File: src/rtl/tiny_bus_target.sv
// tiny_bus_target: responder for the tinycpu external bus.
// Decodes ADDRESS/RW each cycle, serves hits from a small scratch RAM or a
// four-byte timer register window, stalls the CPU through RDY for
// WAIT_STATES cycles per access and raises IRQ when the timer expires.
module tiny_bus_target #(
    parameter logic [15:0] RAM_BASE    = 16'h0000,
    parameter int          RAM_DEPTH   = 32,
    parameter logic [15:0] IO_BASE     = 16'hFF00,
    parameter int          WAIT_STATES = 1
) (
    input  logic        CLK,
    input  logic        RST,
    input  logic [15:0] ADDRESS,
    input  logic        RW,
    input  logic [7:0]  CPU_DATA_OUT,
    output logic [7:0]  CPU_DATA_IN,
    output logic        RDY,
    output logic        IRQ
);

    // ------------------------------------------------------------------
    // Constants
    // ------------------------------------------------------------------
    localparam int         AW       = $clog2(RAM_DEPTH);
    localparam bit         HAS_WAIT = (WAIT_STATES > 0);
    localparam logic [3:0] WS_LAST  = HAS_WAIT ? 4'(WAIT_STATES - 1) : 4'd0;

    // Register offsets inside the timer window.
    localparam logic [1:0] OFF_RELOAD = 2'd0;
    localparam logic [1:0] OFF_COUNT  = 2'd1;
    localparam logic [1:0] OFF_CTRL   = 2'd2;
    localparam logic [1:0] OFF_STATUS = 2'd3;

    typedef enum logic {
        ST_IDLE,
        ST_WAIT
    } state_t;

    typedef struct packed {
        logic auto_reload;
        logic irq_en;
        logic en;
    } ctrl_t;

    // ------------------------------------------------------------------
    // Declarations
    // ------------------------------------------------------------------
    state_t        state;
    state_t        state_nxt;
    logic [3:0]    cnt;
    logic [3:0]    cnt_nxt;

    logic          ram_hit;
    logic          io_hit;
    logic          hit;
    logic [AW-1:0] ram_idx;
    logic [1:0]    io_off;

    logic          complete;
    logic          ram_we;
    logic          io_we;
    logic          rd_en;
    logic          reload_we;
    logic          ctrl_we;
    logic          status_we;

    logic [7:0]    ram [RAM_DEPTH];
    logic [7:0]    reload;
    logic [7:0]    count;
    ctrl_t         ctrl;
    logic          exp_flag;
    logic          expire;

    logic [7:0]    io_rd_data;
    logic [7:0]    rd_data;

    // ------------------------------------------------------------------
    // Address decode
    // ------------------------------------------------------------------
    // Both regions are naturally aligned, so a hit is an upper-bit compare
    // and the RAM offset (ADDRESS - RAM_BASE) is simply the low AW bits.
    // NOTE: every signal assigned in an always_comb gets a value on every path, otherwise a latch is inferred.
    always_comb begin
        ram_hit = (ADDRESS[15:AW] == RAM_BASE[15:AW]);
        io_hit  = (ADDRESS[15:2] == IO_BASE[15:2]) && !ram_hit;
        hit     = ram_hit || io_hit;
        ram_idx = ADDRESS[AW-1:0];
        io_off  = ADDRESS[1:0];
    end

    // ------------------------------------------------------------------
    // Access FSM
    // ------------------------------------------------------------------
    // State register: stall counter and access phase.
    // NOTE: sequential state uses non-blocking assignments so every flop samples pre-edge values.
    always_ff @(posedge CLK) begin
        if (RST) begin
            state <= ST_IDLE;
            cnt   <= 4'd0;
        end else begin
            state <= state_nxt;
            cnt   <= cnt_nxt;
        end
    end

    // Next state: a hit in IDLE opens the stall window, WAIT counts it down.
    always_comb begin
        state_nxt = state;
        cnt_nxt   = cnt;
        case (state)
            ST_IDLE: begin
                if (hit && HAS_WAIT) begin
                    state_nxt = ST_WAIT;
                    cnt_nxt   = WS_LAST;
                end
            end
            ST_WAIT: begin
                if (cnt != 4'd0) begin
                    cnt_nxt = cnt - 4'd1;
                end else begin
                    state_nxt = ST_IDLE;
                end
            end
            default: begin
                state_nxt = ST_IDLE;
                cnt_nxt   = 4'd0;
            end
        endcase
    end

    // Outputs: RDY is low only while stalling; completion marks the final cycle.
    always_comb begin
        RDY      = 1'b1;
        complete = 1'b0;
        if (!RST) begin
            case (state)
                ST_IDLE: begin
                    if (hit) begin
                        if (HAS_WAIT) begin
                            RDY = 1'b0;
                        end else begin
                            complete = 1'b1;
                        end
                    end
                end
                ST_WAIT: begin
                    if (cnt == 4'd0) begin
                        complete = 1'b1;
                    end else begin
                        RDY = 1'b0;
                    end
                end
                default: begin
                    RDY      = 1'b1;
                    complete = 1'b0;
                end
            endcase
        end
    end

    // ------------------------------------------------------------------
    // Completion strobes
    // ------------------------------------------------------------------
    // The completing cycle's ADDRESS/RW decide what happens; a miss does nothing.
    always_comb begin
        ram_we    = complete && !RW && ram_hit;
        io_we     = complete && !RW && io_hit;
        rd_en     = complete && RW && hit;
        reload_we = io_we && (io_off == OFF_RELOAD);
        ctrl_we   = io_we && (io_off == OFF_CTRL);
        status_we = io_we && (io_off == OFF_STATUS);
    end

    // ------------------------------------------------------------------
    // Scratch RAM
    // ------------------------------------------------------------------
    // RAM write port.
    // NOTE: the RAM array is deliberately not reset so it maps onto a plain memory macro.
    always_ff @(posedge CLK) begin
        if (ram_we) begin
            ram[ram_idx] <= CPU_DATA_OUT;
        end
    end

    // ------------------------------------------------------------------
    // Timer registers
    // ------------------------------------------------------------------
    // Expiry: the counter sits at zero while the timer is enabled.
    always_comb begin
        expire = ctrl.en && (count == 8'd0);
    end

    // RELOAD and COUNT: a RELOAD write loads both and overrides the timer step.
    always_ff @(posedge CLK) begin
        if (RST) begin
            reload <= 8'h00;
            count  <= 8'h00;
        end else begin
            if (reload_we) begin
                reload <= CPU_DATA_OUT;
                count  <= CPU_DATA_OUT;
            end else if (ctrl.en) begin
                if (count != 8'd0) begin
                    count <= count - 8'd1;
                end else if (ctrl.auto_reload) begin
                    count <= reload;
                end
            end
        end
    end

    // CTRL: a write wins over the one-shot auto-clear of EN.
    always_ff @(posedge CLK) begin
        if (RST) begin
            ctrl <= '0;
        end else if (ctrl_we) begin
            ctrl <= ctrl_t'(CPU_DATA_OUT[2:0]);
        end else if (expire && !ctrl.auto_reload) begin
            ctrl.en <= 1'b0;
        end
    end

    // STATUS.EXP: set on expiry, write-one-to-clear; set wins on a tie.
    always_ff @(posedge CLK) begin
        if (RST) begin
            exp_flag <= 1'b0;
        end else if (expire) begin
            exp_flag <= 1'b1;
        end else if (status_we && CPU_DATA_OUT[0]) begin
            exp_flag <= 1'b0;
        end
    end

    // Interrupt is a level straight from the registers.
    always_comb begin
        IRQ = exp_flag && ctrl.irq_en;
    end

    // ------------------------------------------------------------------
    // Read path
    // ------------------------------------------------------------------
    // Read mux: register window with unused bits reading as zero, else RAM.
    always_comb begin
        io_rd_data = 8'h00;
        case (io_off)
            OFF_RELOAD: io_rd_data = reload;
            OFF_COUNT:  io_rd_data = count;
            OFF_CTRL:   io_rd_data = {5'b0, ctrl};
            OFF_STATUS: io_rd_data = {7'b0, exp_flag};
            default:    io_rd_data = 8'h00;
        endcase
        rd_data = ram_hit ? ram[ram_idx] : io_rd_data;
    end

    // Returned data register: updates only on a completed read hit.
    always_ff @(posedge CLK) begin
        if (RST) begin
            CPU_DATA_IN <= 8'h00;
        end else if (rd_en) begin
            CPU_DATA_IN <= rd_data;
        end
    end

endmodule

File: config.mk
export PLATFORM = asap7
export DESIGN_NAME = tiny_bus_target
export DESIGN_NICKNAME = d
export VERILOG_FILES = /design/src/rtl/tiny_bus_target.sv
export SDC_FILE = /design/constraint.sdc
export NUM_CORES = 1
export LEC_CHECK = 0
export BUFFER_PORTS_ARGS = -buffer_cell BUFx2_ASAP7_75t_R
export CAP_MARGIN = 20
export CORE_UTILIZATION = 28
export CORNER = BC
export CTS_CLUSTER_SIZE = 24
export DETAILED_ROUTE_END_ITERATION = 8
export PLACE_DENSITY_LB_ADDON = 0.12
export SLEW_MARGIN = 15
export SYNTH_ARGS = -nofsm -noshare
export SYNTH_HDL_FRONTEND = slang
export SYNTH_SLANG_ARGS = --single-unit
File: constraint.sdc
# times in ps, capacitances in fF
create_clock -name CLK -period 580 [get_ports CLK]
set_clock_uncertainty 5 [all_clocks]
set_input_delay 87 -clock CLK [delete_from_list [all_inputs] [get_ports CLK]]
set_output_delay 87 -clock CLK [all_outputs]
set_load 10 [all_outputs]
# Word-level counts from Yosys, hierarchy flattened
# Memories as Yosys holds them, arrays and structs flattened.
# Cells that the tools add are included.
[totals]
regBits = 33
mem_bits_rw = 256
input_bits = 27
output_inout_bits = 10
wordCells = 72
n_memories = 1
[memory_table]
columns = ["name", "words", "word_bits", "read_ports", "rd_ports_with_merged_regs", "wr", "line_no", "source"]
rows = [
  ["ram", 32, 8, 1, 0, 1, "67", "logic [7:0] ram [RAM_DEPTH];"],
]
[op_classes]
addsub = 2
n_eq_ne = 6
mux = 24
bitwise_logic = 1
n_reduce_logical = 29
[ops]
columns = ["cell", "n"]
rows = [
  ["$mux W8", 5],
  ["$pmux W8 S4", 1],
  ["$eq A14 B14 Y1 const B", 1],
  ["$logic_and A1 B1 Y1", 13],
  ["$mux W1", 13],
  ["$logic_not A11 Y1", 1],
  ["$logic_not A8 Y1", 1],
  ["$mux W4", 2],
  ["$pmux W4 S2", 1],
  ["$reduce_bool A8 Y1", 1],
  ["$sub A8 B1 Y8 const B", 1],
  ["$reduce_bool A2 Y1", 3],
  ["$eq A2 B2 Y1 const B", 2],
  ["$logic_not A4 Y1", 1],
  ["$pmux W1 S2", 2],
  ["$reduce_and A2 Y1", 2],
  ["$reduce_bool A4 Y1", 1],
  ["$sub A4 B1 Y4 const B", 1],
  ["$logic_not A1 Y1", 3],
  ["$reduce_bool A3 Y1", 1],
  ["$eq A2 B1 Y1 const B", 1],
  ["$logic_not A2 Y1", 1],
  ["$ne A2 B1 Y1 const B", 1],
  ["$ne A2 B2 Y1 const B", 1],
  ["2 further kinds", 2],
]

# Longest topological paths before layout
# Gate-level depths: netlist of the first run.
[depth]
depth_word = 10
depth_mapped = 9
mapped_depth_nobuf = 6

# Least setup slack after synthesis of the first run
# No wires, ideal clock.
[synth_path]
path_kind = "input to output"
start = "input port ADDRESS[10]"
end = "output port RDY"
t_arrival_ps = 257.7
required_ps = 488.0
setup_slack_ps = 230.3
stages = 7
n_path_buf = 1
path_cell_list = "OR4x1 > OR5x1 > BUFx3 > AO21x1 > AO22x1 > NOR2x1 > INVx1"
[synth_between]
elab_chain_cells = 7
word_cells_on_any_way = 8
cone_classes = "eq/ne (1); mux (3); reduce/logical (4)"
[synth_rtl]
columns = ["item", "line_no", "source"]
rows = [
  ["start: declaration", "13", "input logic [15:0] ADDRESS,"],
  ["$logic_not A11 Y1", "84", "ram_hit = (ADDRESS[15:AW] == RAM_BASE[15:AW]);"],
  ["$logic_not A1 Y1", "85", "io_hit = (ADDRESS[15:2] == IO_BASE[15:2]) && !ram_hit;"],
  ["$logic_and A1 B1 Y1", "85", ""],
  ["$logic_or A1 B1 Y1 *", "86", "hit = ram_hit || io_hit;"],
  ["$mux W1 *", "138", "if (hit) begin"],
  ["$pmux W1 S2 *", "136", "case (state)"],
  ["$mux W1 *", "135", "if (!RST) begin"],
  ["end: declaration", "17", "output logic RDY,"],
]
# Mark *: on every way between the ends. The rest lies on a longest branch, timed or not.

# Worst setup path after layout of the first run
[layout_path]
start = "input port ADDRESS[3]"
end = "output port RDY"
[layout_between]
elab_chain_cells = 6
[layout_rtl]
columns = ["item", "line_no"]
rows = [
  ["$eq A14 B14 Y1", "85"],
  ["$logic_and A1 B1 Y1", "85"],
  ["$logic_or A1 B1 Y1", "86"],
  ["$mux W1", "138"],
  ["$pmux W1 S2", "136"],
  ["$mux W1", "135"],
]
# No other way between the ends.

==> flow_metrics.py, run 1 <==
metrics = {
    "placed_design": {
        "hpwlAfterDp_um": 3380,
        "place_inst": 1770,
        "port-buffer-count": 36,
        "routabilityCongestion": 0.557,
    },
    "timing": {
        "finalSetupViolations": 0,
        "period_needed_ps": 391,
        "rsz0062_at_grt": "false",
        "finalCritPeriodShare": 0.675,
        "max-slew-margin-rel": 0.198,
        "tightest_slew_ps": 257,
        "hold_viol": 0,
        "final_max_slew_viol_count": 0,
        "fin_tns_setup_ps": 0,
        "max_freq_ghz": 2.56,
    },
    "floorplanning": {
        "die_h_um": 29.1,
        "pin_count": 37,
        "coreArea_um2": 732,
        "die_w_um": 29.1,
        "std_cell_rows": 100,
        "die_area_um2": 849,
        "start_util": 0.282,
    },
    "clock_network": {
        "cts.sinks": 289,
        "tritoncts": "built",
        "cts_setup_buffers": 0,
        "ctsHoldBuffers": 0,
        "numCtsBuffers": 18,
        "cts_resized": 0,
        "clkSlewWorstSetupHoldPaths_ps": 14,
        "cts-root-buf": "BUFx8",
        "cts_max_level": 1,
        "clk_latency_ps": 69,
        "clockBufferDepth": 3,
    },
    "critical_path": {
        "cp_max_fo": 21,
        "startpoint_type": "input pin",
        "cp-end-kind": "primary output",
        "cp_slowest_stage_delay_ps": 46,
        "cpMaxStageDelayCell": "NOR3x1",
        "cp_num_buf_inv": 3,
        "cp.required_ps": 488,
        "worstSetupPathType": "input pin to primary output",
        "crit_chain": "BUFx2 > NOR3x1 > NAND3x1 > AO21x1 > AO22x1 > NOR2x1 > INVx1 > BUFx2",
        "crit_top_cell": "BUFx2",
        "worst_path_dominant_cell_family": "simple AND/OR/NAND/NOR gates",
        "cp_data_arrival_time_ps": 299,
    },
    "global_routing": {
        "grt_usage": 0.0718,
        "first_global_vias": 11900,
        "grt_pass1_wl_um": 7580,
        "grt_max_degree": 95,
        "globalRouteOverflowTotal": 0,
    },
    "logic_synthesis": {
        "synthArstFlopShare": 0,
        "postSynthCellCount": 1617,
        "synth_top_area_share": 0.409,
        "ys_seq_elements": 289,
        "syn_area_um2": 206,
        "synthTopCellsByArea": "DFFHQNx1, NAND2x1, OA21x2",
        "yosysTopAreaCell": "DFFHQNx1",
        "syn_nets": 1644,
        "yosysUniqueCellTypes": 32,
        "syn_area_per_cell_um2": 0.128,
        "synthFlopType": "DFFHQNx1",
        "yosys_warnings": 1,
        "yosysSeqAreaShare": 0.409,
    },
    "cells_and_area": {
        "final_cells": 1802,
        "drive_gt1_frac": 0.356,
        "area_delta_synth_final_pct": 3.45,
        "diodes": 0,
        "layout.nets": 1567,
        "utilization": 0.291,
        "fillers": 3334,
    },
    "routing": {
        "drt-initial-drc-count": 256,
        "drt_first_pass_iters": 4,
        "viasPerCell": 7.68,
        "routed_wl_um": 5230,
        "vias": 13800,
        "postRouteAntennaNets": 0,
        "route.detailed.drc": 0,
        "routedWlPerCell_um": 2.90,
    },
    "power_and_ir_drop": {
        "p_per_area_nw_per_um2": 6970,
        "ir_drop_uv": 4980,
        "p_comb_frac": 0.061,
        "p_int_mw": 1.14,
        "p_switching_mw": 0.344,
        "p_clk_frac": 0.436,
        "p_leak_nw": 148,
        "pwr-share-seq": 0.503,
        "p_sw_frac": 0.231,
    },
    "outcome": {
        "status": "finished, final reports clean",
    },
    "run": {
        "cap_violations": 0,
    },
    "min_path": {
        "hold_path_class": "input pin to register",
    },
}
[synthesized netlist by cell type (2+ instances only)]
library cell and count:
NAND2x1 419, OA21x2 291, DFFHQNx1 289, INVx1 116, OA211x2 100, BUFx2 85, BUFx3 48, OR2x2 46
OR3x1 22, OR4x1 22, AO21x1 19, AND2x2 18, AND3x1 16, AO33x2 16, NOR2x1 16, OAI21x1 16
AOI21x1 14, AO32x1 12, OR5x1 11, AND4x1 10, BUFx6f 7, AO221x1 6, AO22x1 4, XNOR2x2 3
AND5x1 2, NOR3x1 2, OAI22x1 2
[cell usage in the layout (no fill, tap or decap), types with 17 or more instances in the layout]
cell      netlist  layout
OA211x2       100     100
OA21x2        291     291
DFFHQNx1      289     289
AO21x1         19      19
BUFx2          85      36
OR2x2          46      46
OR3x1          22      22
INVx1         116     115
OR4x1          22      22
BUFx16f         0      17
NAND2x1       419     419
AND2x2         18      18
[flip-flops by register name, summed over array words and instances (netlist names)]
name / flops
count: 8
state: 1
exp_flag: 1
ctrl: 3
cnt: 4
ram: 256
CPU_DATA_IN: 8
reload: 8
[worst paths after layout]
kind                            cells after the start   endpoint  slack, ps        from
worst max-delay path                                8        RDY        189  ADDRESS[3]
worst max register to register                      6  ram[3][1]        274      cnt[1]
worst min register to register                      1  reload[1]         36   reload[1]
worst min-delay path                                2  reload[6]         35         RST
[worst reg2reg max path, stage by stage, from the launching register on]
cell and delay, ps:
DFFHQNx1 44, NAND2x1 16, OR5x1 62, OR4x1 52
OR4x1 74, NAND2x1 24, OA21x2 18
[final cells by class]
| type | instances | area, um2 | share of cell area |
|---|---|---|---|
| Timing Repair Buffer | 44 | 3.76 | 0.0176 |
| Clock buffer | 30 | 7.60 | 0.0356 |
| Inverter | 116 | 5.09 | 0.0239 |
| Sequential cell | 289 | 84.3 | 0.395 |
| Tap cell | 251 | 7.32 | 0.0343 |
| Multi-Input combinational cell | 1071 | 105 | 0.493 |
| Clock inverter | 1 | 0.102 | 0.000478 |
[per-stage QoR]
step	power, mW	area [um2]	worst slack [ps]	hold WS [ps]
6_report	1.49	213	189	34.9
5_1_grt	1.52	213	177	29.1
4_1_cts	1.50	213	188	28.1
3_5_place_dp	0.867	205	189	36.0
3_3_place_gp	0.867	205	191	35.7
2_1_floorplan	0.847	206	230	33.4
[power groups by stage]
stage / logic [mW] / registers [mW] / clock network, mW
after floorplan: 0.0722 / 0.775 / 0
after global placement: 0.0919 / 0.775 / 0
after detailed placement: 0.0917 / 0.775 / 0
after CTS: 0.0919 / 0.749 / 0.661
after global routing: 0.0961 / 0.747 / 0.680
final: 0.0911 / 0.748 / 0.648
[per-layer routing]
metal / global-route usage / share of wire / wire length [um]
M7: 0 / 0 / 0
M6: 0 / 0 / 0
M5: 0.00814 / 0.014 / 74
M4: 0.0143 / 0.050 / 262
M3: 0.141 / 0.46 / 2430
M2: 0.185 / 0.47 / 2460
[cell families after synthesis]
kind of cell	count (synthesis)	synth area share
AOI/OAI and AO/OA	483	0.255
buffers and inverters	257	0.0812
and+or+nand+nor	585	0.253
xor gates and xnor gates	3	0.00233
DFF	289	0.409
Note: power is estimated with default switching activity, not from simulation.
==> inputs of run 2 (changes only) <==
==> constraint.sdc (replaced) <==
# times in ps, capacitances in fF
create_clock -name CLK -period 400 [get_ports CLK]
set_clock_uncertainty 5 [all_clocks]
set_input_delay 60 -clock CLK [delete_from_list [all_inputs] [get_ports CLK]]
set_output_delay 60 -clock CLK [all_outputs]
set_load 10 [all_outputs]
==> flow_metrics.py, run 2 (same netlist as run 1, synthesis figures left out) <==
metrics = {
    "cells_and_area": {
        "final_common_cell": "NAND2x1",
        "layout.nets": 1579,
        "area_delta_synth_final_pct": 3.61,
        "layout_common_cells": "NAND2x1, OA21x2, DFFHQNx1",
        "drive_gt1_frac": 0.360,
        "diodes": 0,
        "regMostFlops": "ram",
        "largest_reg_flops": 256,
    },
    "placed_design": {
        "hpwlAfterDp_um": 3400,
        "port-buffer-count": 36,
        "routabilityCongestion": 0.560,
    },
    "routing": {
        "m2Wirelength_um": 2450,
        "dr_wl_m3_um": 2420,
        "vias": 13600,
        "dr_wl_m4_um": 246,
        "route.detailed.drc": 0,
        "routed_wl_um": 5180,
        "routed.top_layer": "M5",
        "drt-initial-drc-count": 242,
        "postRouteAntennaNets": 0,
        "routedWlPerCell_um": 2.86,
        "viasPerCell": 7.50,
        "drt_first_pass_iters": 4,
    },
    "global_routing": {
        "globalRouteOverflowTotal": 0,
        "grt_max_degree": 44,
        "grt_pass1_wl_um": 7500,
        "grt_usage": 0.0712,
        "first_global_vias": 11800,
    },
    "power_and_ir_drop": {
        "p_comb_frac": 0.065,
        "p_leak_nw": 148,
        "p_int_mw": 1.61,
        "p_per_area_nw_per_um2": 9830,
        "ir_drop_uv": 6440,
        "power_mw": 2.10,
        "p_switching_mw": 0.488,
        "p_clk_frac": 0.419,
        "pwr-share-seq": 0.517,
        "p_sw_frac": 0.232,
    },
    "timing": {
        "max_freq_ghz": 2.99,
        "period_needed_ps": 335,
        "tightest_slew_ps": 139,
        "fin_tns_setup_ps": 0,
        "final_max_slew_viol_count": 0,
        "hold_viol": 0,
        "finalCritPeriodShare": 0.836,
        "rsz0062_at_grt": "false",
        "max-slew-margin-rel": 0.565,
        "finalSetupViolations": 0,
    },
    "clock_network": {
        "clkSlewWorstSetupHoldPaths_ps": 13,
        "clk_latency_ps": 69,
        "cts.sinks": 289,
        "cts_setup_buffers": 0,
        "ctsHoldBuffers": 0,
        "cts-root-buf": "BUFx8",
        "tritoncts": "built",
        "numCtsBuffers": 18,
        "cts_resized": 0,
        "cts_max_level": 1,
        "clockBufferDepth": 3,
    },
    "floorplanning": {
        "die_h_um": 29.1,
        "die_w_um": 29.1,
        "pin_count": 37,
        "start_util": 0.282,
        "coreArea_um2": 732,
        "std_cell_rows": 100,
        "die_area_um2": 849,
    },
    "critical_path": {
        "cp_data_arrival_time_ps": 270,
        "worstSetupPathType": "input pin to primary output",
        "cp_max_fo": 7,
        "cp_num_buf_inv": 3,
        "cp.required_ps": 335,
        "crit_top_cell": "BUFx2",
        "startpoint_type": "input pin",
        "cpMaxStageDelayCell": "OR5x1",
        "crit_chain": "BUFx2 > OR4x1 > OR5x1 > AO21x1 > AO22x1 > NOR2x1 > INVx1 > BUFx2",
        "worst_path_dominant_cell_family": "simple AND/OR/NAND/NOR gates",
        "cp-end-kind": "primary output",
        "cp_slowest_stage_delay_ps": 55,
    },
    "min_path": {
        "hold_path_class": "input pin to register",
    },
    "outcome": {
        "status": "finished, final reports clean",
    },
    "run": {
        "cap_violations": 0,
    },
}
[run 2: changes by cell type in the layout (fill, tap and decap cells not counted)]
| cell | before | now |
|---|---|---|
| BUFx24 | 0 | 1 |
| BUFx12 | 6 | 1 |
| BUFx16f | 17 | 16 |
| BUFx3 | 4 | 13 |
| BUFx4f | 4 | 3 |
| BUFx6f | 3 | 7 |
| BUFx2 | 36 | 39 |
| INVx5 | 1 | 0 |
[run 2: final timing paths]
kind	startpoint	end	slack [ps]	cells after the start
worst max-delay path	ADDRESS[10]	RDY	65	8
worst min register to register	reload[0]	reload[0]	36	1
worst max register to register	cnt[1]	ram[0][3]	94	6
worst min-delay path	RST	reload[6]	4	2
[run 2: power by group through the flow]
stage	logic (mW)	registers, mW	clock network (mW)
2_1_floorplan	0.105	1.12	0
3_3_place_gp	0.139	1.12	0
3_5_place_dp	0.138	1.12	0
4_1_cts	0.139	1.09	0.899
5_1_grt	0.144	1.08	0.927
6_report	0.136	1.09	0.880
[run 2: area by class of cell]
class,count,area (um2)
repair buffers,56,4.81
clock buffers,28,6.97
multi-input cells,1071,105
inverters,116,5.09
fillers,3343,518
well taps,251,7.32
flip-flops and latches,289,84.3
[run 2: worst reg2reg max path, stage delays in order, from the launching register on]
cell	delay, ps
DFFHQNx1	44
NAND2x1	16
OR5x1	62
OR4x1	55
OR4x1	71
NAND2x1	24
OA21x2	18
[run 2: per-layer routing]
layer	up-vias	GRT usage
M7	-	0
M3	439	0.140
M6	0	0
M1	5292	-
M4	42	0.0135
M5	0	0.00707
M2	7813	0.186
[run 2: per-stage QoR]
stage                     area (um2)  instances  worst slack, ps  hold slack, ps  utilization
after CTS                        214       1811             67.9           0.251        0.292
after global routing             214       1811             61.8            2.56        0.292
after floorplan                  206       1617              104            33.4            -
after global placement           207       1783             60.0            35.1        0.282
after detailed placement         207       1783             57.1            35.2        0.282
final                            214       1811             65.5            4.28        0.292
==> inputs of run 3 (changes only) <==
==> constraint.sdc (replaced) <==
# times in ps, capacitances in fF
create_clock -name CLK -period 330 [get_ports CLK]
set_clock_uncertainty 5 [all_clocks]
set_input_delay 49.5 -clock CLK [delete_from_list [all_inputs] [get_ports CLK]]
set_output_delay 49.5 -clock CLK [all_outputs]
set_load 10 [all_outputs]
==> flow_metrics.py, run 3 (same netlist as run 1, synthesis figures left out) <==
metrics = {
    "cells_and_area": {
        "diodes": 0,
        "layout.nets": 1605,
        "area_delta_synth_final_pct": 4.78,
        "drive_gt1_frac": 0.370,
        "fillers": 3344,
        "final_common_cell": "NAND2x1",
        "utilization": 0.295,
        "regMostFlops": "ram",
        "largest_reg_flops": 256,
        "final_cells": 1837,
        "layout_common_cells": "NAND2x1, OA21x2, DFFHQNx1",
    },
    "critical_path": {
        "crit_top_cell": "BUFx2",
        "crit_chain": "BUFx2 > OR4x1 > OR5x1 > AO21x1 > AO22x1 > NOR2x1 > INVx1 > BUFx2",
        "worst_path_dominant_cell_family": "simple AND/OR/NAND/NOR gates",
        "cp_num_buf_inv": 3,
        "r2r_end": "ram[3][7]",
        "cpMaxStageDelayCell": "OR5x1",
        "startpoint_type": "input pin",
        "cp_data_arrival_time_ps": 246,
        "cp_max_fo": 7,
        "cp-end-kind": "primary output",
        "r2r_cells": 7,
        "rr_startpoint": "cnt[1]",
        "cp_slowest_stage_delay_ps": 51,
        "worstSetupPathType": "input pin to primary output",
        "r2r_slack_ps": 52,
        "cp.required_ps": 276,
    },
    "floorplanning": {
        "coreArea_um2": 732,
        "die_area_um2": 849,
        "die_h_um": 29.1,
        "pin_count": 37,
        "std_cell_rows": 100,
        "start_util": 0.282,
        "die_w_um": 29.1,
    },
    "routing": {
        "routed_wl_um": 5390,
        "routedWlPerCell_um": 2.93,
        "postRouteAntennaNets": 0,
        "viasPerCell": 7.59,
        "route.detailed.drc": 0,
        "drt-initial-drc-count": 272,
        "drt_first_pass_iters": 4,
        "vias": 13900,
    },
    "clock_network": {
        "cts-root-buf": "BUFx8",
        "tritoncts": "built",
        "cts.sinks": 289,
        "clk_latency_ps": 69,
        "cts_setup_buffers": 0,
        "cts_max_level": 1,
        "clockBufferDepth": 3,
        "numCtsBuffers": 18,
        "ctsHoldBuffers": 0,
        "clkSlewWorstSetupHoldPaths_ps": 16,
        "cts_resized": 0,
    },
    "min_path": {
        "min_to": "reload[6]",
        "worstHoldStart": "RST",
        "hold_path_class": "input pin to register",
        "holdPathStages": 3,
    },
    "global_routing": {
        "grt_pass1_wl_um": 7760,
        "grt_usage": 0.0740,
        "globalRouteOverflowTotal": 0,
        "grt_max_degree": 48,
        "first_global_vias": 12000,
    },
    "timing": {
        "max-slew-margin-rel": 0.518,
        "hold_slack_ps": 5.03,
        "tightest_slew_ps": 154,
        "period_needed_ps": 301,
        "max_freq_ghz": 3.32,
        "finalSetupViolations": 0,
        "finalCritPeriodShare": 0.911,
        "final_max_slew_viol_count": 0,
        "hold_viol": 0,
        "rsz0062_at_grt": "false",
        "fin_tns_setup_ps": 0,
    },
    "outcome": {
        "status": "finished, final reports clean",
    },
    "power_and_ir_drop": {
        "p_leak_nw": 151,
        "power_mw": 2.58,
        "ir_drop_uv": 5970,
        "p_per_area_nw_per_um2": 11900,
    },
    "placed_design": {
        "port-buffer-count": 36,
        "routabilityCongestion": 0.557,
        "place_inst": 1809,
        "hpwlAfterDp_um": 3630,
    },
    "run": {
        "cap_violations": 0,
    },
}
-- run 3: changes by cell type in the layout (fill, tap and decap cells not counted) --
| cell | before | now |
|---|---|---|
| BUFx6f | 7 | 6 |
| BUFx2 | 39 | 37 |
| INVx6 | 0 | 1 |
| BUFx12 | 1 | 2 |
| BUFx3 | 13 | 40 |
-- run 3: final cells by class --
type	count	area (um2)	share of cell area
multi-input cells	1071	105	0.487
flip-flops and latches	289	84.3	0.390
well taps	251	7.32	0.0339
clock buffers	27	7.06	0.0327
repair buffers	82	7.03	0.0325
inverters	116	5.09	0.0235
clock inverters	1	0.117	0.000540
-- run 3: where the power goes --
group	leakage (nW)	total, mW	switching (mW)	internal [mW]
clock network	7.03	1.09	0.492	0.597
registers	37.1	1.31	0.00000912	1.31
logic	107	0.172	0.109	0.0623
-- run 3: worst reg2reg max path, stage delays in order, from the launching register on --
cell and delay [ps]:
DFFHQNx1 44, NAND2x1 16, OR5x1 60, OR4x1 52
OR4x1 33, BUFx3 25, NAND2x1 19, OA21x2 17
-- run 3: layer usage --
layer / routed length, um / vias to the layer above / global-route usage
M2: 2540 / 8083 / 0.193
M7: 0 / - / 0
M4: 267 / 45 / 0.0131
M6: 0 / 0 / 0
M5: 89 / 0 / 0.00972
M1: - / 5344 / -
M3: 2490 / 466 / 0.144
-- run 3: how the worst max path moves through the flow --
stage | startpoint | endpoint | slack, ps | cells past startpoint
floorplan | ADDRESS[10] | RDY | 55 | 7
global placement | ADDRESS[10] | RDY | 31 | 8
detailed placement | ADDRESS[10] | ram[3][7] | 30 | 8
CTS | ADDRESS[10] | RDY | 30 | 8
global route | ADDRESS[10] | RDY | 24 | 8
finish | ADDRESS[10] | RDY | 29 | 8
-- run 3: through the flow --
| step | setup slack, ps | cell area (um2) |
|---|---|---|
| after floorplan | 55.3 | 206 |
| after global placement | 31.3 | 209 |
| after detailed placement | 29.6 | 209 |
| after CTS | 30.0 | 216 |
| after global routing | 24.4 | 216 |
| final | 29.2 | 216 |
